This design was run with modified .lib files in place of the original ASAP7 PDK's. Gate delays, capacitances and power were changed (see the excerpt below), so these are not the results of the original ASAP7. The PDK's .lef, .gds and wire RC files are unchanged.

==> src/rtl/clock_pkg.sv <==
// Shared constants and types for the multiplexed clock display.
package clock_pkg;

  localparam int unsigned FIELD_W    = 6;
  localparam int unsigned BCD_W      = 4;
  localparam int unsigned SEG_W      = 8;
  localparam int unsigned NUM_DIGITS = 6;
  localparam int unsigned IDX_W      = 3;

  localparam logic [FIELD_W-1:0] SEC_MAX  = 6'd59;
  localparam logic [FIELD_W-1:0] MIN_MAX  = 6'd59;
  localparam logic [FIELD_W-1:0] HOUR_MAX = 6'd23;

  // Active-low {dp,g,f,e,d,c,b,a}, dp off.
  localparam logic [SEG_W-1:0] SEG_DIGIT [0:9] = '{
    8'hC0, 8'hF9, 8'hA4, 8'hB0, 8'h99, 8'h92, 8'h82, 8'hF8, 8'h80, 8'h90
  };
  localparam logic [SEG_W-1:0] SEG_DASH  = 8'hBF;
  localparam logic [SEG_W-1:0] SEG_BLANK = 8'hFF;

  localparam logic [NUM_DIGITS-1:0] SEL_NONE = 6'h3F;
  localparam logic [IDX_W-1:0]      IDX_LAST = 3'd5;

  typedef struct packed {
    logic [BCD_W-1:0] tens;
    logic [BCD_W-1:0] ones;
    logic             oor;
  } bcd_field_t;

  function automatic logic [SEG_W-1:0] seg_encode(input logic [BCD_W-1:0] d);
    seg_encode = (d > 4'd9) ? SEG_DASH : SEG_DIGIT[d];
  endfunction

endpackage

==> src/rtl/clock_bin2bcd.sv <==
// Splits a 6-bit time field into BCD tens/ones and flags values above the limit.
module clock_bin2bcd
  import clock_pkg::*;
(
  input  logic [FIELD_W-1:0] i_value,
  input  logic [FIELD_W-1:0] i_limit,
  output bcd_field_t         o_bcd_c
);

  always_comb begin
    o_bcd_c      = '0;
    o_bcd_c.tens = BCD_W'(i_value / FIELD_W'(10));
    o_bcd_c.ones = BCD_W'(i_value % FIELD_W'(10));
    o_bcd_c.oor  = (i_value > i_limit);
  end

endmodule

==> src/rtl/clock_display_scan.sv <==
// Six-digit HH:MM:SS seven-segment scanner with per-frame snapshot.
// Optional set-mode field blinking is enabled by defining CLOCK_DISP_BLINK_EN.
module clock_display_scan
  import clock_pkg::*;
#(
  parameter int unsigned SCAN_DIV  = 50000,
  parameter int unsigned BLINK_DIV = 12500000
) (
  input  logic                  i_clk,
  input  logic                  i_reset,
  input  logic [FIELD_W-1:0]    i_count_h,
  input  logic [FIELD_W-1:0]    i_count_m,
  input  logic [FIELD_W-1:0]    i_count_s,
  input  logic                  i_set,
  input  logic                  i_hour,
  input  logic                  i_min,
  input  logic                  i_sec,
  output logic [NUM_DIGITS-1:0] o_digit_sel,
  output logic [SEG_W-1:0]      o_seg
);

  localparam int unsigned SCAN_W = (SCAN_DIV > 2) ? $clog2(SCAN_DIV) : 1;
  localparam logic [SCAN_W-1:0] SCAN_LAST = SCAN_W'(SCAN_DIV - 1);

  logic [SCAN_W-1:0]     scan_cnt_q, scan_cnt_d;
  logic [IDX_W-1:0]      idx_q, idx_d;
  logic [FIELD_W-1:0]    snap_h_q, snap_h_d;
  logic [FIELD_W-1:0]    snap_m_q, snap_m_d;
  logic [FIELD_W-1:0]    snap_s_q, snap_s_d;
  logic [NUM_DIGITS-1:0] digit_sel_q, digit_sel_d;
  logic [SEG_W-1:0]      seg_q, seg_d;
  logic                  scan_tick;
  logic                  field_blank;

  bcd_field_t bcd_h, bcd_m, bcd_s, field;
  logic [BCD_W-1:0] digit;

  clock_bin2bcd u_bcd_s (.i_value(snap_s_q), .i_limit(SEC_MAX),  .o_bcd_c(bcd_s));
  clock_bin2bcd u_bcd_m (.i_value(snap_m_q), .i_limit(MIN_MAX),  .o_bcd_c(bcd_m));
  clock_bin2bcd u_bcd_h (.i_value(snap_h_q), .i_limit(HOUR_MAX), .o_bcd_c(bcd_h));

  // Scan counter, digit index and frame snapshot taken when the index wraps.
  always_comb begin
    scan_cnt_d = scan_cnt_q + SCAN_W'(1);
    idx_d      = idx_q;
    snap_h_d   = snap_h_q;
    snap_m_d   = snap_m_q;
    snap_s_d   = snap_s_q;
    scan_tick  = (scan_cnt_q == SCAN_LAST);
    if (scan_tick) begin
      scan_cnt_d = '0;
      if (idx_q == IDX_LAST) begin
        idx_d    = '0;
        snap_h_d = i_count_h;
        snap_m_d = i_count_m;
        snap_s_d = i_count_s;
      end else begin
        idx_d = idx_q + IDX_W'(1);
      end
    end
  end

`ifdef CLOCK_DISP_BLINK_EN
  localparam int unsigned BLINK_W = (BLINK_DIV > 2) ? $clog2(BLINK_DIV) : 1;
  localparam logic [BLINK_W-1:0] BLINK_LAST = BLINK_W'(BLINK_DIV - 1);

  logic [BLINK_W-1:0] blink_cnt_q, blink_cnt_d;
  logic               blink_off_q, blink_off_d;

  // Blink phase runs only in set mode; leaving set mode restarts it visible.
  always_comb begin
    blink_cnt_d = blink_cnt_q + BLINK_W'(1);
    blink_off_d = blink_off_q;
    if (!i_set) begin
      blink_cnt_d = '0;
      blink_off_d = 1'b0;
    end else if (blink_cnt_q == BLINK_LAST) begin
      blink_cnt_d = '0;
      blink_off_d = ~blink_off_q;
    end
  end

  always_ff @(posedge i_clk or negedge i_reset) begin
    if (!i_reset) begin
      blink_cnt_q <= '0;
      blink_off_q <= 1'b0;
    end else begin
      blink_cnt_q <= blink_cnt_d;
      blink_off_q <= blink_off_d;
    end
  end

  always_comb begin
    field_blank = 1'b0;
    if (i_set && blink_off_q) begin
      case (idx_q)
        3'd0, 3'd1: field_blank = i_sec;
        3'd2, 3'd3: field_blank = i_min;
        3'd4, 3'd5: field_blank = i_hour;
        default:    field_blank = 1'b0;
      endcase
    end
  end
`else
  logic unused_blink_inputs;
  assign unused_blink_inputs = &{1'b0, i_set, i_hour, i_min, i_sec};
  assign field_blank = 1'b0;
`endif

  // Segment and enable pattern for the digit currently indexed.
  always_comb begin
    case (idx_q)
      3'd2, 3'd3: field = bcd_m;
      3'd4, 3'd5: field = bcd_h;
      default:    field = bcd_s;
    endcase
    digit       = idx_q[0] ? field.tens : field.ones;
    seg_d       = field.oor ? SEG_DASH : seg_encode(digit);
    if (idx_q == 3'd2 || idx_q == 3'd4) begin
      seg_d[SEG_W-1] = 1'b0;
    end
    if (field_blank) begin
      seg_d = SEG_BLANK;
    end
    digit_sel_d = ~(NUM_DIGITS'(1) << idx_q);
  end

  always_ff @(posedge i_clk or negedge i_reset) begin
    if (!i_reset) begin
      scan_cnt_q  <= '0;
      idx_q       <= '0;
      snap_h_q    <= '0;
      snap_m_q    <= '0;
      snap_s_q    <= '0;
      digit_sel_q <= SEL_NONE;
      seg_q       <= SEG_BLANK;
    end else begin
      scan_cnt_q  <= scan_cnt_d;
      idx_q       <= idx_d;
      snap_h_q    <= snap_h_d;
      snap_m_q    <= snap_m_d;
      snap_s_q    <= snap_s_d;
      digit_sel_q <= digit_sel_d;
      seg_q       <= seg_d;
    end
  end

  assign o_digit_sel = digit_sel_q;
  assign o_seg       = seg_q;

endmodule

==> config.mk <==
export PLATFORM = asap7
export DESIGN_NAME = clock_display_scan
export DESIGN_NICKNAME = d
export VERILOG_FILES = /design/src/rtl/clock_pkg.sv /design/src/rtl/clock_bin2bcd.sv /design/src/rtl/clock_display_scan.sv
export SDC_FILE = /design/constraint.sdc
export NUM_CORES = 1
export LEC_CHECK = 0
export ABC_AREA = 1
export BC_NLDM_LIB_FILES = /design/modified/asap7sc7p5t_AO_RVT_FF_nldm_211120.lib /design/modified/asap7sc7p5t_INVBUF_RVT_FF_nldm_220122.lib /design/modified/asap7sc7p5t_OA_RVT_FF_nldm_211120.lib /design/modified/asap7sc7p5t_SIMPLE_RVT_FF_nldm_211120.lib /design/modified/asap7sc7p5t_SEQ_RVT_FF_nldm_220123.lib
export BUFFER_PORTS_ARGS = -buffer_cell BUFx2_ASAP7_75t_R
export CAP_MARGIN = 20
export CORE_ASPECT_RATIO = 0.7
export CORE_MARGIN = 1
export CORE_UTILIZATION = 45
export CORNER = BC
export DETAILED_ROUTE_END_ITERATION = 8
export GPL_ROUTABILITY_DRIVEN = 0
export PLACE_DENSITY = 0.66
export SLEW_MARGIN = 40
export SYNTH_ARGS = -nofsm -noshare
export SYNTH_HDL_FRONTEND = slang
export SYNTH_SLANG_ARGS = --single-unit
export TNS_END_PERCENT = 20
==> constraint.sdc <==
# times in ps, capacitances in fF
create_clock -name i_clk -period 860 [get_ports i_clk]
set_input_delay 129 -clock i_clk [delete_from_list [all_inputs] [get_ports i_clk]]
set_output_delay 129 -clock i_clk [all_outputs]
set_load 3 [all_outputs]
==> asap7_excerpts/config.mk <==
# Some lines of asap7/config.mk
# A value set with ?= is a default, which the design's own settings replace.
export DONT_USE_CELLS          = *x1p*_ASAP7* *xp*_ASAP7*
export DONT_USE_CELLS          += SDF* ICG*
export MIN_ROUTING_LAYER       ?= M2
export MIN_CLK_ROUTING_LAYER   ?= M4
export MAX_ROUTING_LAYER       ?= M7
==> asap7_excerpts/tech.lef <==
# Some lines of asap7/lef/asap7_tech_1x_201209.lef
LAYER M2
  TYPE ROUTING ;
  DIRECTION HORIZONTAL ;
  WIDTH 0.018 ;
  PITCH 0.045 0.036 ;
END M2
LAYER M3
  TYPE ROUTING ;
  DIRECTION VERTICAL ;
  PITCH 0.036 ;
  WIDTH 0.018 ;
END M3
LAYER M4
  TYPE ROUTING ;
  DIRECTION HORIZONTAL ;
  PITCH 0.048 ;
  WIDTH 0.024 ;
END M4
LAYER M5
  TYPE ROUTING ;
  DIRECTION VERTICAL ;
  PITCH 0.048 ;
  WIDTH 0.024 ;
END M5
LAYER M6
  TYPE ROUTING ;
  DIRECTION HORIZONTAL ;
  PITCH 0.064 ;
  WIDTH 0.032 ;
END M6
LAYER M7
  TYPE ROUTING ;
  DIRECTION VERTICAL ;
  PITCH 0.064 ;
  WIDTH 0.032 ;
  TYPE ROUTING ;
  DIRECTION VERTICAL ;
END M7
# Some lines of asap7/lef/asap7sc7p5t_28_R_1x_220121a.lef
SITE asap7sc7p5t
  CLASS CORE ;
  SIZE 0.054 BY 0.270 ;
END asap7sc7p5t
==> asap7_excerpts/setRC.tcl <==
# Some lines of asap7/setRC.tcl
# Resistance in kohm and capacitance in fF, per um of wire. Final timing uses extracted values instead.
set_layer_rc -layer M2 -resistance 4.62311E-02 -capacitance 1.84542E-01
set_layer_rc -layer M3 -resistance 3.63251E-02 -capacitance 1.53955E-01
set_layer_rc -layer M4 -resistance 2.03083E-02 -capacitance 1.89434E-01
set_layer_rc -layer M5 -resistance 1.93005E-02 -capacitance 1.71593E-01
set_layer_rc -layer M6 -resistance 1.18619E-02 -capacitance 1.76146E-01
set_layer_rc -layer M7 -resistance 1.25311E-02 -capacitance 1.47030E-01
set_wire_rc -signal -resistance 3.23151E-02 -capacitance 1.73323E-01
set_wire_rc -clock -resistance 5.13971E-02 -capacitance 1.44549E-01
==> asap7_excerpts/modified/cells.lib <==
/* modified .lib (not the original values) */
/* An excerpt, not the whole library; the values are the modified ones that the flow read. Cells:
   for some kinds of gate, the type with the most instances after synthesis of the first run. It
   also covers part of the worst setup path after layout of the first run. Some of that path's arcs
   have their delay table, with only the index points near the path's slews and loads. Of an arc's
   conditions, only those that set its delay on the path are kept. Further tables are examples, with
   their first few index points only. Units and nominal conditions, the same in each file, are given
   once. Other cells, attributes and tables are omitted. */
/* /design/modified/asap7sc7p5t_AO_RVT_FF_nldm_211120.lib (modified) */
library (asap7sc7p5t_AO_RVT_FF_nldm_211120) {
  delay_model : table_lookup;
  capacitive_load_unit (1,ff);
  leakage_power_unit : "1pW";
  time_unit : "1ps";
  voltage_unit : "1V";
  nom_voltage : 0.77;
  lu_table_template (delay_template_7x7_x1) {
    variable_1 : input_net_transition;
    variable_2 : total_output_net_capacitance;
  }
  power_lut_template (power_template_7x7_x1) {
    variable_1 : input_transition_time;
    variable_2 : total_output_net_capacitance;
  }
  cell (AO21x1_ASAP7_75t_R) {
    area : 0.08748;
    leakage_power () {
      value : 118.922;
    }
    pin (Y) {
      direction : output;
      function : "(A1 * A2) + (B)";
      max_capacitance : 46.08;
      internal_power () {
        related_pin : "B";
        when : "(!A1 * !A2)";
        rise_power (power_template_7x7_x1) {
          index_1 ("5, 10, 20");
          index_2 ("0.72, 1.44, 2.88");
          values ( \
            "0.179371, 0.187809, 0.195127", \
            "0.170758, 0.177702, 0.185276", \
            "0.165715, 0.172009, 0.180009" \
          );
        }
      }
    }
    pin (A1) {
      direction : input;
      capacitance : 0.613808;
    }
    pin (A2) {
      direction : input;
      capacitance : 0.627831;
    }
    pin (B) {
      direction : input;
      capacitance : 0.628118;
    }
  }
  cell (AOI21x1_ASAP7_75t_R) {
    area : 0.11664;
    pin (Y) {
      direction : output;
      function : "(!A1 * !B) + (!A2 * !B)";
      max_capacitance : 23.04;
      timing () {
        related_pin : "A2";
        timing_sense : negative_unate;
        timing_type : combinational;
        cell_fall (delay_template_7x7_x1) {
          index_1 ("10, 20, 40, 80");
          index_2 ("1.44, 2.88");
          values ( \
            "13.1093, 17.6373", \
            "15.4722, 20.4942", \
            "18.913, 24.7521", \
            "23.2321, 30.7141" \
          );
        }
      }
    }
    pin (A1) {
      direction : input;
      capacitance : 1.22739;
    }
    pin (A2) {
      direction : input;
      capacitance : 1.07887;
    }
    pin (B) {
      direction : input;
      capacitance : 1.2292;
    }
  }
}
/* /design/modified/asap7sc7p5t_INVBUF_RVT_FF_nldm_220122.lib (modified) */
library (asap7sc7p5t_INVBUF_RVT_FF_nldm_211120) {
  lu_table_template (delay_template_7x7_x1) {
    variable_1 : input_net_transition;
    variable_2 : total_output_net_capacitance;
  }
  power_lut_template (power_template_7x7_x1) {
    variable_1 : input_transition_time;
    variable_2 : total_output_net_capacitance;
  }
  cell (BUFx2_ASAP7_75t_R) {
    area : 0.0729;
    leakage_power () {
      value : 109.593;
    }
    pin (Y) {
      direction : output;
      function : "A";
      max_capacitance : 92.16;
      timing () {
        related_pin : "A";
        timing_sense : positive_unate;
        timing_type : combinational;
        cell_rise (delay_template_7x7_x1) {
          index_1 ("5, 10, 20");
          index_2 ("1.44, 2.88, 5.76");
          values ( \
            "11.678, 13.7827, 17.5147", \
            "13.0813, 15.1805, 18.9148", \
            "15.568, 17.6542, 21.379" \
          );
        }
      }
    }
    pin (A) {
      direction : input;
      capacitance : 0.836711;
    }
  }
  cell (INVx1_ASAP7_75t_R) {
    area : 0.04374;
    leakage_power () {
      value : 57.7307;
    }
    pin (Y) {
      direction : output;
      function : "!A";
      max_capacitance : 46.08;
      internal_power () {
        related_pin : "A";
        rise_power (power_template_7x7_x1) {
          index_1 ("5, 10");
          index_2 ("0.72, 1.44");
          values ( \
            "0.152992, 0.157567", \
            "0.147305, 0.150059" \
          );
        }
      }
    }
    pin (A) {
      direction : input;
      capacitance : 0.670042;
    }
  }
  cell (INVx2_ASAP7_75t_R) {
    area : 0.05832;
    pin (Y) {
      direction : output;
      function : "!A";
      max_capacitance : 92.16;
      timing () {
        related_pin : "A";
        timing_sense : negative_unate;
        timing_type : combinational;
        cell_rise (delay_template_7x7_x1) {
          index_1 ("20, 40, 80");
          index_2 ("2.88, 5.76, 11.52");
          values ( \
            "11.2629, 15.8389, 23.4689", \
            "14.9511, 21.1601, 30.3434", \
            "20.1642, 28.4331, 40.8575" \
          );
        }
      }
    }
    pin (A) {
      direction : input;
      capacitance : 1.29404;
    }
  }
}
/* /design/modified/asap7sc7p5t_OA_RVT_FF_nldm_211120.lib (modified) */
library (asap7sc7p5t_OA_RVT_FF_nldm_211120) {
  lu_table_template (delay_template_7x7_x1) {
    variable_1 : input_net_transition;
    variable_2 : total_output_net_capacitance;
  }
  cell (OAI21x1_ASAP7_75t_R) {
    area : 0.11664;
    leakage_power () {
      value : 134.615;
    }
    pin (Y) {
      direction : output;
      function : "(!A1 * !A2) + (!B)";
      max_capacitance : 46.08;
      timing () {
        related_pin : "A2";
        timing_sense : negative_unate;
        timing_type : combinational;
        cell_fall (delay_template_7x7_x1) {
          index_1 ("10, 20, 40");
          index_2 ("1.44, 2.88");
          values ( \
            "8.10551, 10.8558", \
            "9.54495, 12.5641", \
            "11.6352, 15.208" \
          );
        }
      }
    }
    pin (A1) {
      direction : input;
      capacitance : 1.69772;
    }
    pin (A2) {
      direction : input;
      capacitance : 1.47812;
    }
    pin (B) {
      direction : input;
      capacitance : 1.88908;
    }
  }
}
/* /design/modified/asap7sc7p5t_SIMPLE_RVT_FF_nldm_211120.lib (modified) */
library (asap7sc7p5t_SIMPLE_RVT_FF_nldm_250407) {
  lu_table_template (delay_template_7x7) {
    variable_1 : input_net_transition;
    variable_2 : total_output_net_capacitance;
  }
  cell (AND2x2_ASAP7_75t_R) {
    area : 0.08748;
    pin (Y) {
      direction : output;
      function : "(A * B)";
      max_capacitance : 92.16;
      timing () {
        related_pin : "A";
        timing_sense : positive_unate;
        timing_type : combinational;
        cell_fall (delay_template_7x7) {
          index_1 ("10, 20, 40");
          index_2 ("1.44, 2.88, 5.76, 11.52");
          values ( \
            "19.6229, 22.3079, 26.8772, 35.1925", \
            "23.5807, 26.267, 30.8412, 39.1729", \
            "29.8471, 32.6519, 37.3258, 45.7134" \
          );
        }
      }
    }
    pin (A) {
      direction : input;
      capacitance : 0.791738;
    }
    pin (B) {
      direction : input;
      capacitance : 0.807815;
    }
  }
  cell (AND3x1_ASAP7_75t_R) {
    area : 0.08748;
    cell_leakage_power : 117.358;
    leakage_power () {
      value : 117.358;
    }
    pin (Y) {
      direction : output;
      function : "(A * B * C)";
      max_capacitance : 46.08;
    }
    pin (A) {
      direction : input;
      capacitance : 0.914651;
    }
    pin (B) {
      direction : input;
      capacitance : 0.857426;
    }
    pin (C) {
      direction : input;
      capacitance : 0.903584;
    }
  }
  cell (NAND2x1_ASAP7_75t_R) {
    area : 0.08748;
    cell_leakage_power : 133.632;
    leakage_power () {
      value : 133.632;
    }
    pin (Y) {
      direction : output;
      function : "(!A) + (!B)";
      max_capacitance : 46.08;
      timing () {
        related_pin : "A";
        timing_sense : negative_unate;
        timing_type : combinational;
        cell_rise (delay_template_7x7) {
          index_1 ("5, 10");
          index_2 ("0.72, 1.44, 2.88");
          values ( \
            "9.84877, 12.3916, 17.3346", \
            "11.9304, 14.4884, 19.465" \
          );
        }
      }
    }
    pin (A) {
      direction : input;
      capacitance : 1.43504;
    }
    pin (B) {
      direction : input;
      capacitance : 1.43713;
    }
  }
  cell (NOR2x1_ASAP7_75t_R) {
    area : 0.08748;
    cell_leakage_power : 102.755;
    leakage_power () {
      value : 102.755;
    }
    pin (Y) {
      direction : output;
      function : "(!A * !B)";
      max_capacitance : 46.08;
    }
    pin (A) {
      direction : input;
      capacitance : 1.61237;
    }
    pin (B) {
      direction : input;
      capacitance : 1.6342;
    }
  }
  cell (NOR2x2_ASAP7_75t_R) {
    area : 0.1458;
    pin (Y) {
      direction : output;
      function : "(!A * !B)";
      max_capacitance : 92.16;
      timing () {
        related_pin : "A";
        timing_sense : negative_unate;
        timing_type : combinational;
        cell_fall (delay_template_7x7) {
          index_1 ("10, 20, 40");
          index_2 ("2.88, 5.76, 11.52");
          values ( \
            "13.6518, 18.2836, 27.337", \
            "17.3166, 22.4609, 31.5815", \
            "22.3553, 29.0302, 39.8875" \
          );
        }
      }
    }
    pin (A) {
      direction : input;
      capacitance : 3.1203;
    }
    pin (B) {
      direction : input;
      capacitance : 3.29534;
    }
  }
  cell (OR4x1_ASAP7_75t_R) {
    area : 0.10206;
    cell_leakage_power : 103.801;
    leakage_power () {
      value : 103.801;
    }
    pin (Y) {
      direction : output;
      function : "(A) + (B) + (C) + (D)";
      max_capacitance : 46.08;
      timing () {
        related_pin : "A";
        timing_sense : positive_unate;
        timing_type : combinational;
        cell_rise (delay_template_7x7) {
          index_1 ("5, 10, 20");
          index_2 ("0.72, 1.44");
          values ( \
            "15.1037, 18.2221", \
            "17.2617, 20.3839", \
            "20.2365, 23.421" \
          );
        }
      }
    }
    pin (A) {
      direction : input;
      capacitance : 0.886856;
    }
    pin (B) {
      direction : input;
      capacitance : 0.828421;
    }
    pin (C) {
      direction : input;
      capacitance : 0.826651;
    }
    pin (D) {
      direction : input;
      capacitance : 0.851098;
    }
  }
  cell (TIEHIx1_ASAP7_75t_R) {
    area : 0.04374;
    cell_leakage_power : 1.15889;
    leakage_power () {
      value : 1.15889;
    }
    pin (H) {
      direction : output;
      function : "1";
    }
  }
  cell (XOR2x1_ASAP7_75t_R) {
    area : 0.17496;
    pin (Y) {
      direction : output;
      function : "(A * !B) + (!A * B)";
      max_capacitance : 46.08;
      timing () {
        related_pin : "A";
        timing_sense : positive_unate;
        timing_type : combinational;
        when : "!B";
        cell_rise (delay_template_7x7) {
          index_1 ("40, 80");
          index_2 ("1.44, 2.88, 5.76, 11.52");
          values ( \
            "27.7737, 32.6307, 42.099, 60.7296", \
            "32.9911, 37.8231, 47.2136, 65.8005" \
          );
        }
      }
    }
    pin (A) {
      direction : input;
      capacitance : 1.81948;
    }
    pin (B) {
      direction : input;
      capacitance : 1.8157;
    }
  }
  cell (XOR2x2_ASAP7_75t_R) {
    area : 0.16038;
    cell_leakage_power : 277.587;
    leakage_power () {
      value : 277.587;
    }
    pin (Y) {
      direction : output;
      function : "(A * !B) + (!A * B)";
      max_capacitance : 92.16;
    }
    pin (A) {
      direction : input;
      capacitance : 1.06553;
    }
    pin (B) {
      direction : input;
      capacitance : 1.15746;
    }
  }
}
/* /design/modified/asap7sc7p5t_SEQ_RVT_FF_nldm_220123.lib (modified) */
library (asap7sc7p5t_SEQ_RVT_FF_nldm_220123) {
  lu_table_template (delay_template_7x7) {
    variable_1 : input_net_transition;
    variable_2 : total_output_net_capacitance;
  }
  power_lut_template (passive_power_template_7x1) {
    variable_1 : input_transition_time;
  }
  cell (DFFASRHQNx1_ASAP7_75t_R) {
    area : 0.37908;
    leakage_power () {
      value : 230.712;
    }
    pin (QN) {
      direction : output;
      function : "IQN";
      max_capacitance : 46.08;
      timing () {
        related_pin : "CLK";
        timing_sense : non_unate;
        timing_type : rising_edge;
        cell_rise (delay_template_7x7) {
          index_1 ("20, 40");
          index_2 ("5.76, 11.52");
          values ( \
            "69.2531, 88.221", \
            "73.7699, 92.73" \
          );
        }
      }
    }
    pin (CLK) {
      direction : input;
      capacitance : 0.62894;
      internal_power () {
        when : "(!D * !RESETN * !SETN * !QN)";
        rise_power (passive_power_template_7x1) {
          index_1 ("5, 10");
          values ( \
            "0.398055, 0.392295" \
          );
        }
      }
    }
    pin (D) {
      direction : input;
      capacitance : 0.779286;
    }
    pin (RESETN) {
      direction : input;
      capacitance : 1.00364;
    }
    pin (SETN) {
      direction : input;
      capacitance : 1.45558;
    }
    ff (IQN,IQNN) {
      clear : "!SETN";
      clocked_on : "CLK";
      next_state : "!D";
      preset : "!RESETN";
    }
  }
}
(results with the modified .lib)
# Yosys cells after proc, flatten, opt, wreduce, memory -nomap -nowiden
# Memory sizes are Yosys's and may differ from the RTL's.
# Cells that the tools add are included.
word_totals:
  rom_bits: 128
  mem_count: 1
  output_inout_bits: 14
  register_bits: 51
  elab_cells: 42
op_classes:
  magnitude_cmp: 5
  n_bitwise: 2
  addsub: 2
  reduce_logical: 4
  n_shift: 1
  mux: 9
  n_eq_ne: 5
  div: 6
mem_list:
  columns: ["memory", "depth", "width", "read_ports", "rd_ports_with_merged_regs", "write_ports", "line_no", "text"]
  rows:
  - ["(name not given)", 16, 8, 1, 0, 0, "clock_pkg.sv:31", "seg_encode = (d > 4'd9) ? SEG_DASH : SEG_DIGIT[d];"]
op_table:
  columns: ["cell", "n"]
  rows:
  - ["$mux W8", 4]
  - ["$div A6 B4 Y6 const B", 3]
  - ["$mod A6 B4 Y6 const B", 3]
  - ["$pmux W9 S2", 1]
  - ["$add A16 B1 Y16 const B", 1]
  - ["$eq A16 B16 Y1 const B", 1]
  - ["$mux W16", 1]
  - ["$gt A6 B6 Y1 const B", 2]
  - ["$eq A3 B2 Y1 const B", 2]
  - ["$eq A3 B3 Y1 const B", 2]
  - ["$gt A6 B5 Y1 const B", 1]
  - ["$not A6 Y6", 1]
  - ["$shl A1 B3 Y6 const A", 1]
  - ["$ge A5 B5 Y1 const B", 1]
  - ["$not A4 Y5", 1]
  - ["$gt A4 B4 Y1 const B", 1]
  - ["$mux W4", 1]
  - ["$reduce_or A2 Y1", 2]
  - ["$add A3 B1 Y3 const B", 1]
  - ["$mux W3", 1]
  - ["$reduce_and A2 Y1", 1]
  - ["$logic_or A1 B1 Y1", 1]
  - ["$mux W1", 1]

# Longest topological paths before layout
# Gate-level depths: netlist of the first run.
logic_depth:
  word_depth: 11
  mapped_depth: 18
  mapped_depth_nobuf: 18

# Modules after synthesis
# From an unflattened synthesis of the first run, not the netlist that was laid out.
unflattened:
  hier_cells: 476
  area_unflattened_um2: 58.524
by_module_without_submodules:
  columns: ["module", "instances", "cells_each", "area_per_inst_um2"]
  rows:
  - ["clock_display_scan", 1, 326, 43.565]
  - ["clock_bin2bcd at u_bcd_h ...", 2, 47, 4.753]
  - ["clock_bin2bcd at u_bcd_s", 1, 56, 5.453]

# Least setup slack after synthesis of the first run
# No wires, ideal clock.
synth_timing:
  kind: "reg2reg"
  start: "register idx_q[1]"
  end: "register seg_q[3], in the netlist o_seg[3]"
  t_arrival_ps: 409.0
  slack_ps: 433.5
  path_stages_with_launch: 17
  cell_sequence: "DFFASRHQNx1 -> XOR2x2 -> NOR2x2 -> NOR2x2 -> INVx4 -> OAI21x1 -> INVx2 -> OAI21x1 -> AND2x2 -> OAI21x1 -> INVx2 -> OAI21x1 -> AOI21x1 -> OAI21x1 -> XOR2x1 -> NOR2x1 -> OAI21x1"
synth_between:
  elab_chain_len: 10
  elab_cells_between_ends: 15
synth_rtl:
  columns: ["item", "line_no", "text"]
  rows:
  - ["start: declaration", "clock_display_scan.sv:26", "logic [IDX_W-1:0] idx_q, idx_d;"]
  - ["start signal: assignment", "clock_display_scan.sv:139", "idx_q <= idx_d;"]
  - ["$eq A3 B3 Y1 / $eq A3 B2 Y1 (equally long branches)", "clock_display_scan.sv:112", "case (idx_q)"]
  - ["$reduce_or A2 Y1", "clock_display_scan.sv:112", null]
  - ["$pmux W9 S2 (*)", "clock_display_scan.sv:112", null]
  - ["$mux W4", "clock_display_scan.sv:117", "digit = idx_q[0] ? field.tens : field.ones;"]
  - ["$not A4 Y5 (implied by the code)", "clock_pkg.sv:31", null]
  - ["$mem_v2 Z16 W8", null, null]
  - ["$mux W8 (implied by the code) (2 in a row)", "clock_pkg.sv:31", null]
  - ["$mux W8", "clock_pkg.sv:31", null]
  - ["$mux W8 (*)", "clock_display_scan.sv:118", "seg_d = field.oor ? SEG_DASH : seg_encode(digit);"]
  - ["via seg_d[3]", "clock_display_scan.sv:31", "logic [SEG_W-1:0] seg_q, seg_d;"]
  - ["end signal: assignment", "clock_display_scan.sv:144", "seg_q <= seg_d;"]
  - ["end: declaration", "clock_display_scan.sv:31", null]
# Mark *: on every way through the listed nets, which the timed path passes. The rest lies on a longest branch. The select of a mux whose other input is x is not followed.
# A chain may end at the register's enable or synchronous reset.

# Final worst setup path of the first run
# Same ends and word-level chain as after synthesis.

# Cells and area after synthesis of the first run, for the excerpt's cell types
synth_cell_usage:
  columns: ["cell", "n", "total_area_um2"]
  rows:
  - ["INVx1", 57, 2.493]
  - ["DFFASRHQNx1", 51, 19.333]
  - ["AO21x1", 29, 2.537]
  - ["NOR2x1", 26, 2.274]
  - ["OAI21x1", 16, 1.866]
  - ["AND3x1", 13, 1.137]
  - ["XOR2x2", 12, 1.925]
  - ["AND2x2", 12, 1.050]
  - ["NAND2x1", 12, 1.050]
  - ["NOR2x2", 9, 1.312]
  - ["INVx2", 9, 0.525]
  - ["BUFx2", 6, 0.437]
  - ["AOI21x1", 2, 0.233]
  - ["XOR2x1", 1, 0.175]
  - ["OR4x1", 1, 0.102]
  - ["TIEHIx1", 1, 0.044]
  - ["other types (14)", 34, 4.432]
  - ["all cells", 291, 40.926]

# Cell delays on the worst setup path of the routed design of the first run
# Loads are pin plus wire capacitance. Wire resistance can move a delay away from a plain table lookup.
layout_path_start:
  kind: "reg2reg"
  launch_clock_arrival_ps: 43.6
layout_arcs:
  columns: ["cell", "arc", "edge_in_out", "input_wire_delay_ps", "input_transition_ps", "fanout", "output_load_fF", "arc_delay_ps", "out_arrival_ps"]
  rows:
  - ["DFFASRHQNx1", "CLK->QN", "rise->rise", 0.0, 24.1, 5, 6.99, 74.0, 117.6]
  - ["XOR2x2", "A->Y", "rise->fall", 0.5, 59.9, 5, 12.57, 59.1, 177.2]
  - ["NOR2x2", "B->Y", "fall->rise", 3.4, 50.3, 2, 4.81, 27.3, 207.9]
  - ["NOR2x2", "A->Y", "rise->fall", 0.2, 37.0, 3, 6.65, 29.5, 237.6]
  - ["INVx4", "A->Y", "fall->rise", 0.5, 36.3, 2, 3.41, 11.2, 249.3]
  - ["OAI21x1", "A1->Y", "rise->fall", 0.4, 13.8, 3, 3.34, 11.9, 261.5]
  - ["INVx2", "A->Y", "fall->rise", 0.4, 21.3, 2, 3.51, 12.5, 274.4]
  - ["OAI21x1", "A2->Y", "rise->fall", 0.2, 15.8, 2, 2.00, 10.0, 284.6]
  - ["AND2x2", "A->Y", "fall->fall", 0.1, 15.5, 2, 3.12, 24.8, 309.5]
  - ["OAI21x1", "A2->Y", "fall->rise", 0.2, 14.4, 2, 3.40, 15.7, 325.3]
  - ["INVx2", "A->Y", "rise->fall", 0.2, 28.0, 1, 1.62, 8.1, 333.7]
  - ["OAI21x1", "A2->Y", "fall->rise", 0.1, 10.1, 3, 4.63, 17.7, 351.5]
  - ["AOI21x1", "A2->Y", "rise->fall", 0.2, 34.5, 2, 2.68, 22.7, 374.3]
  - ["OAI21x1", "A2->Y", "fall->rise", 0.5, 34.1, 8, 11.37, 38.6, 413.4]
  - ["XOR2x1", "A->Y", "rise->rise", 1.3, 69.9, 2, 3.22, 37.5, 452.2]
  - ["NOR2x1", "B->Y", "rise->fall", 0.2, 42.1, 1, 1.51, 19.9, 472.3]
  - ["OAI21x1", "A2->Y", "fall->rise", 0.1, 23.0, 1, 0.88, 10.8, 483.2]
layout_path_end:
  t_arrival_ps: 483.3
  t_required_ps: 887.1
  slack_ps: 403.8

(results with the modified .lib)
==> results of run 1 <==
-- cells by family (layout without fill, tap and decap cells) --
group	count (synthesis)	count (layout)	share of synthesized area (%)
AOI/OAI and AO/OA	63	63	16.3
xor gates and xnor gates	13	13	5.13
buffers and inverters	73	111	8.66
DFF	51	51	47.2
other	1	51	0.107
and+or+nand+nor	90	90	22.6
-- cell type report --
| type | instances | area (um^2) |
|---|---|---|
| Inverter | 67 | 3.11 |
| Clock inverter | 2 | 0.160 |
| Sequential cell | 51 | 19.3 |
| Clock buffer | 6 | 0.773 |
| Tie cell | 51 | 2.23 |
| Multi-Input combinational cell | 166 | 18.0 |
| Timing Repair Buffer | 36 | 2.90 |
| Tap cell | 58 | 1.69 |
| Fill cell | 479 | 40.6 |
-- sequential cells by signal, summed over array words and instances, names as in the netlist --
signal and cells:
snap_h_q 6, snap_m_q 6, idx_q 3, snap_s_q 6, scan_cnt_q 16, o_seg 8
o_digit_sel 6
-- critical path, stage by stage, from the launching register on --
cell	delay (ps)
DFFASRHQNx1	74
XOR2x2	59
NOR2x2	27
NOR2x2	29
INVx4	11
OAI21x1	12
INVx2	12
OAI21x1	10
AND2x2	25
OAI21x1	16
INVx2	8
OAI21x1	18
AOI21x1	23
OAI21x1	39
XOR2x1	38
NOR2x1	20
OAI21x1	11
-- Yosys cell counts (2+ instances only) --
library cell / n / area share (%)
OA22x2: 2 / 0.71
INVx2: 9 / 1.3
AND3x1: 13 / 2.8
AND2x2: 12 / 2.6
AOI21x1: 2 / 0.57
NOR2x1: 26 / 5.6
NAND3x1: 3 / 1.2
INVx1: 57 / 6.1
NAND2x2: 3 / 1.1
OAI21x1: 16 / 4.6
OA21x2: 6 / 1.5
OAI22x1: 5 / 1.8
NOR2x2: 9 / 3.2
XOR2x2: 12 / 4.7
AND4x1: 6 / 1.5
DFFASRHQNx1: 51 / 47
NAND2x1: 12 / 2.6
AO21x1: 29 / 6.2
BUFx2: 6 / 1.1
AND5x1: 2 / 0.57
-- per-stage QoR --
step | worst slack (ps) | total power, mW
after floorplan | 433 | 0.0680
after global placement | 412 | 0.0730
after detailed placement | 410 | 0.0741
after CTS | 404 | 0.142
after global routing | 389 | 0.145
final | 404 | 0.142
-- routing by layer --
metal | wire length, um | track usage, %
M6 | 0 | 0
M5 | 17 | 1.66
M2 | 289 | 16.4
M4 | 49 | 2.51
M7 | 0 | 0
M3 | 276 | 10.6
-- power by group --
group          internal (mW)  switching (mW)  total, mW
sequential            0.0634               0     0.0635
clock                 0.0332          0.0364     0.0696
combinational        0.00310         0.00534    0.00847
total                 0.0998          0.0417      0.142
-- worst min-delay path by stage --
stage	endpoint	depth (start not counted)
after floorplan	scan_cnt_q[0]	0
after global placement	scan_cnt_q[0]	0
after detailed placement	scan_cnt_q[0]	0
after CTS	scan_cnt_q[0]	0
after global routing	scan_cnt_q[0]	0
final	scan_cnt_q[0]	0
==> impl_metrics.py, run 1 <==
metrics = {
    "synthesis": {
        "yosys_register_bits": 51,
        "synth_area_per_cell_um2": 0.141,
        "async_flop_share_pct": 100,
        "synthFlopType": "DFFASRHQNx1",
        "yosysUniqueCellTypes": 30,
        "yosys_warnings": 1,
        "synth_cells": 291,
        "yosysSeqAreaShare_pct": 47.2,
        "syn_area_um2": 40.9,
    },
    "grt": {
        "grt_usage_pct": 6.31,
        "grt_pass1_wl_um": 1080,
        "grt_max_degree": 37,
        "gr-total-overflow": 0,
        "grt_pass1_vias": 2375,
    },
    "timing": {
        "holdWs_ps": 44.9,
        "fmax_ghz": 2.19,
        "setup_viol": 0,
        "layout_worst_path_cycle_share_pct": 53.0,
        "fin_crit_ps": 456,
        "worst-slew-pin-transition_ps": 98.5,
        "rsz0062_at_grt": "no",
        "finClkSkew_ps": 4.50,
        "finalSetupTns_ps": 0,
        "relSlewSlack_pct": 69.2,
        "finalHoldViolCount": 0,
        "slew_violations": 0,
    },
    "setup_path": {
        "crit_end": "o_seg[3]",
        "r2r-start": "idx_q[1]",
        "crit_arrival_ps": 483,
        "cp-startpoint": "idx_q[1]",
        "reg2reg_to": "o_seg[3]",
        "cp-end-kind": "flop",
        "worstPathRequired_ps": 887,
        "start_kind": "flop",
        "r2r_slack_ps": 404,
        "reg2reg_depth": 16,
        "cp_max_fo": 8,
        "path_class": "flop to flop",
    },
    "clock_network": {
        "root_buffer": "BUFx4",
        "postCtsSetupBuffers": 0,
        "cts_resized": 0,
        "htreeDepth": 2,
        "clk_latency_ps": 44,
        "hold_buffers": 0,
        "cts_sinks": 51,
        "clkSlewWorstSetupHoldPaths_ps": 24,
        "cts_tree": "built",
        "clockBufferDepth": 2,
        "cts_inserted_buffers": 5,
    },
    "place": {
        "portBuffers": 33,
        "postPlaceCellArea_um2": 47.3,
        "placed_cells": 429,
        "dpl.hpwl_um": 505,
    },
    "power_and_ir_drop": {
        "power.density_nw_per_um2": 2940,
        "ir_drop_v": 0.000903,
        "leakagePower_nw": 40.2,
    },
    "routing": {
        "totalWireLength_um": 634,
        "drc": 0,
        "vias": 2550,
        "ant_nets": 0,
        "dr.pass1.iters": 3,
        "drt-initial-drc-count": 53,
        "drt-vias-per-instance": 5.84,
        "wl_per_cell_um": 1.45,
    },
    "floorplan": {
        "boundaryPins": 38,
        "die_w_um": 13.4,
        "initial_core_util_pct": 46.1,
        "fp.dieH_um": 9.98,
        "fp.dieArea_um2": 134,
        "rows": 29,
        "core_area_um2": 88.8,
    },
    "finish": {
        "final_cell_mix": "INVx1, DFFASRHQNx1, TIEHIx1, BUFx2, AO21x1",
        "stdcell_count": 437,
        "diodes": 0,
        "layout_commonest_cell": "INVx1",
        "drive_above_1_share_pct": 26.6,
        "post-route-util_pct": 54.3,
        "final_area_um2": 48.2,
        "nNetsFinal": 402,
        "synthToLayoutAreaGrowth_pct": 17.8,
    },
    "flow_run": {
        "max-cap-violations": 0,
    },
    "worst_hold_path": {
        "min_path_type": "flop to flop",
        "hold_path.startpoint": "scan_cnt_q[0]",
    },
    "status": {
        "status": "completed",
    },
}
(Power assumes the default switching activity.)
==> inputs of run 2 (changes only) <==
--- a/config.mk
+++ b/config.mk
@@ -15,7 +15,7 @@
 export CORNER = BC
 export DETAILED_ROUTE_END_ITERATION = 8
 export GPL_ROUTABILITY_DRIVEN = 0
-export PLACE_DENSITY = 0.66
+export PLACE_DENSITY = 0.68
 export SLEW_MARGIN = 40
 export SYNTH_ARGS = -nofsm -noshare
 export SYNTH_HDL_FRONTEND = slang
==> constraint.sdc (replaced) <==
# times in ps, capacitances in fF
create_clock -name i_clk -period 380 [get_ports i_clk]
set_input_delay 57 -clock i_clk [delete_from_list [all_inputs] [get_ports i_clk]]
set_output_delay 57 -clock i_clk [all_outputs]
set_load 3 [all_outputs]
(results with the modified .lib)
==> run 2 against run 1 <==
Against the previous run: the run now ends with negative setup slack unresolved; clock skew decreased by 0.90 ps; worst hold slack got worse by 24 ps; setup slack got worse by 420 ps; largest power group is now sequential cells; fmax increased by 15%; utilization increased by 2.6 points.
==> impl_metrics.py, run 2 (same netlist as run 1, synthesis figures left out) <==
metrics = {
    "clock_network": {
        "clkSlewWorstSetupHoldPaths_ps": 23,
        "hold_buffers": 0,
        "cts_resized": 0,
        "clockBufferDepth": 2,
        "cts_sinks": 51,
        "htreeDepth": 2,
        "root_buffer": "BUFx4",
        "clk_latency_ps": 43,
        "cts_inserted_buffers": 5,
        "cts_tree": "built",
    },
    "place": {
        "portBuffers": 33,
        "dpl.hpwl_um": 527,
    },
    "floorplan": {
        "fp.dieArea_um2": 134,
        "die_w_um": 13.4,
        "core_area_um2": 88.8,
        "fp.dieH_um": 9.98,
        "initial_core_util_pct": 46.1,
        "rows": 29,
        "boundaryPins": 38,
    },
    "power_and_ir_drop": {
        "ir_drop_v": 0.00243,
        "finalPower_mw": 0.291,
        "power.density_nw_per_um2": 5760,
        "leakagePower_nw": 44.8,
    },
    "setup_path": {
        "cp_slowest_cell": "XOR2x2",
        "cp-end-kind": "flop",
        "cp_max_fo": 5,
        "path_class": "flop to flop",
        "path_common_cell": "OAI21x1",
        "reg2reg_depth": 17,
        "cp_slowest_stage_delay_ps": 57,
        "start_kind": "flop",
        "worstPathRequired_ps": 409,
        "cp_cell_sequence": "XOR2x2 > NOR2x2 > NOR2x2 > INVx4 > OAI21x1 > INVx2 > OAI21x1 > AND2x2 > OAI21x1 > INVx2 > OAI21x1 > BUFx3 > NAND2x1 > OA21x2 > XOR2x1 > NOR2x1 > OAI21x1",
        "crit_arrival_ps": 425,
    },
    "routing": {
        "wl_m3_um": 308,
        "drt-initial-drc-count": 32,
        "dr.pass1.iters": 3,
        "drc": 0,
        "routed-wl-m4_um": 44,
        "drt-vias-per-instance": 5.66,
        "totalWireLength_um": 673,
        "wl_m2_um": 300,
        "vias": 2650,
        "wl_per_cell_um": 1.44,
        "ant_nets": 0,
    },
    "finish": {
        "drive_above_1_share_pct": 32.0,
        "nFillCells": 492,
        "post-route-util_pct": 56.8,
        "layout_commonest_cell": "INVx1",
        "nNetsFinal": 433,
        "multiInputGateArea_um2": 18.0,
        "largest_register": "scan_cnt_q",
        "diodes": 0,
        "largest_reg_flops": 16,
        "area.sequential_um2": 19.3,
        "synthToLayoutAreaGrowth_pct": 23.3,
        "final_cell_mix": "INVx1, DFFASRHQNx1, TIEHIx1, BUFx3, BUFx2",
    },
    "timing": {
        "layout_worst_path_cycle_share_pct": 104,
        "rsz0062_at_grt": "yes",
        "slew_violations": 0,
        "fmax_ghz": 2.52,
        "relSlewSlack_pct": 55.0,
        "finClkSkew_ps": 3.61,
        "setup_viol": 7,
        "fin_crit_ps": 397,
        "worst-slew-pin-transition_ps": 144,
        "finalHoldViolCount": 0,
        "worst_slack_ps": -16.5,
    },
    "grt": {
        "grt_pass1_wl_um": 1120,
        "grt_pass1_vias": 2512,
        "gr-total-overflow": 0,
        "grt_max_degree": 37,
        "grt_usage_pct": 6.52,
    },
    "worst_hold_path": {
        "min_path_type": "input pin to asynchronous set/reset pin",
    },
    "status": {
        "violations": "negative setup slack",
        "status": "finished, violations left",
    },
    "flow_run": {
        "max-cap-violations": 0,
    },
}
## run 2: final timing paths
path | from | end | slack [ps]
min | i_reset | snap_h_q[4] | 21
max | idx_q[2] | o_seg[3] | -17
min in group i_clk | i_count_h[0] | snap_h_q[0] | 29
max reg2reg | idx_q[2] | o_seg[3] | -17
max in group asynchronous | i_reset | o_digit_sel[5] | 285
min reg2reg | scan_cnt_q[0] | scan_cnt_q[0] | 46
## run 2: worst max-delay path, delay by kind of cell, from the launching register on
family	cells	cell delay, ps
DFF	1	56
xor gates and xnor gates	2	85
AOI/OAI and AO/OA	6	85
buffers and inverters	4	44
and+or+nand+nor	5	104
## run 2: power breakdown
group	switching [mW]	internal, mW	total (mW)
Combinational	0.0119	0.00522	0.0172
Sequential	0	0.144	0.144
Clock	0.0799	0.0503	0.130
Total	0.0918	0.199	0.291
## run 2: layout make-up
| class | instances | share of cell area (%) |
|---|---|---|
| clock buffer | 5 | 1.01 |
| clock inverter | 3 | 0.433 |
| inverter | 67 | 6.15 |
| multi-input combinational | 166 | 35.7 |
| sequential | 51 | 38.3 |
| tap | 58 | 3.35 |
| tie | 51 | 4.42 |
| timing repair buffer | 67 | 10.7 |
## run 2: what timing repair did
| item | CTS | global route |
|---|---|---|
| setup endpoints to repair | 7 | 7 |
| hold endpoints to repair | 0 | 0 |
| pin swaps | 1 | 1 |
| cloned | 0 | 0 |
| setup buffers | 2 | 0 |
## run 2: layer usage
metal	track usage [%]	share of wire, %	vias up
M1	-	-	1094
M2	16.0	45	1445
M7	0	0	-
M6	0	0	0
M4	2.06	6.5	20
M3	12.3	46	91
M5	1.66	2.8	0
## run 2: stage by stage
| step | worst slack [ps] | instances | hold WS, ps | setup TNS [ps] | cell area (um^2) |
|---|---|---|---|---|---|
| floorplan | -46.5 | 341 | 27.3 | -223 | 43.1 |
| global placement | -9.93 | 458 | 47.5 | -26.3 | 49.6 |
| detailed placement | -13.7 | 458 | 48.5 | -48.8 | 49.6 |
| CTS | -14.8 | 468 | 25.5 | -57.7 | 50.5 |
| global route | -29.3 | 468 | 23.7 | -163 | 50.5 |
| finish | -16.5 | 468 | 20.6 | -69.5 | 50.5 |
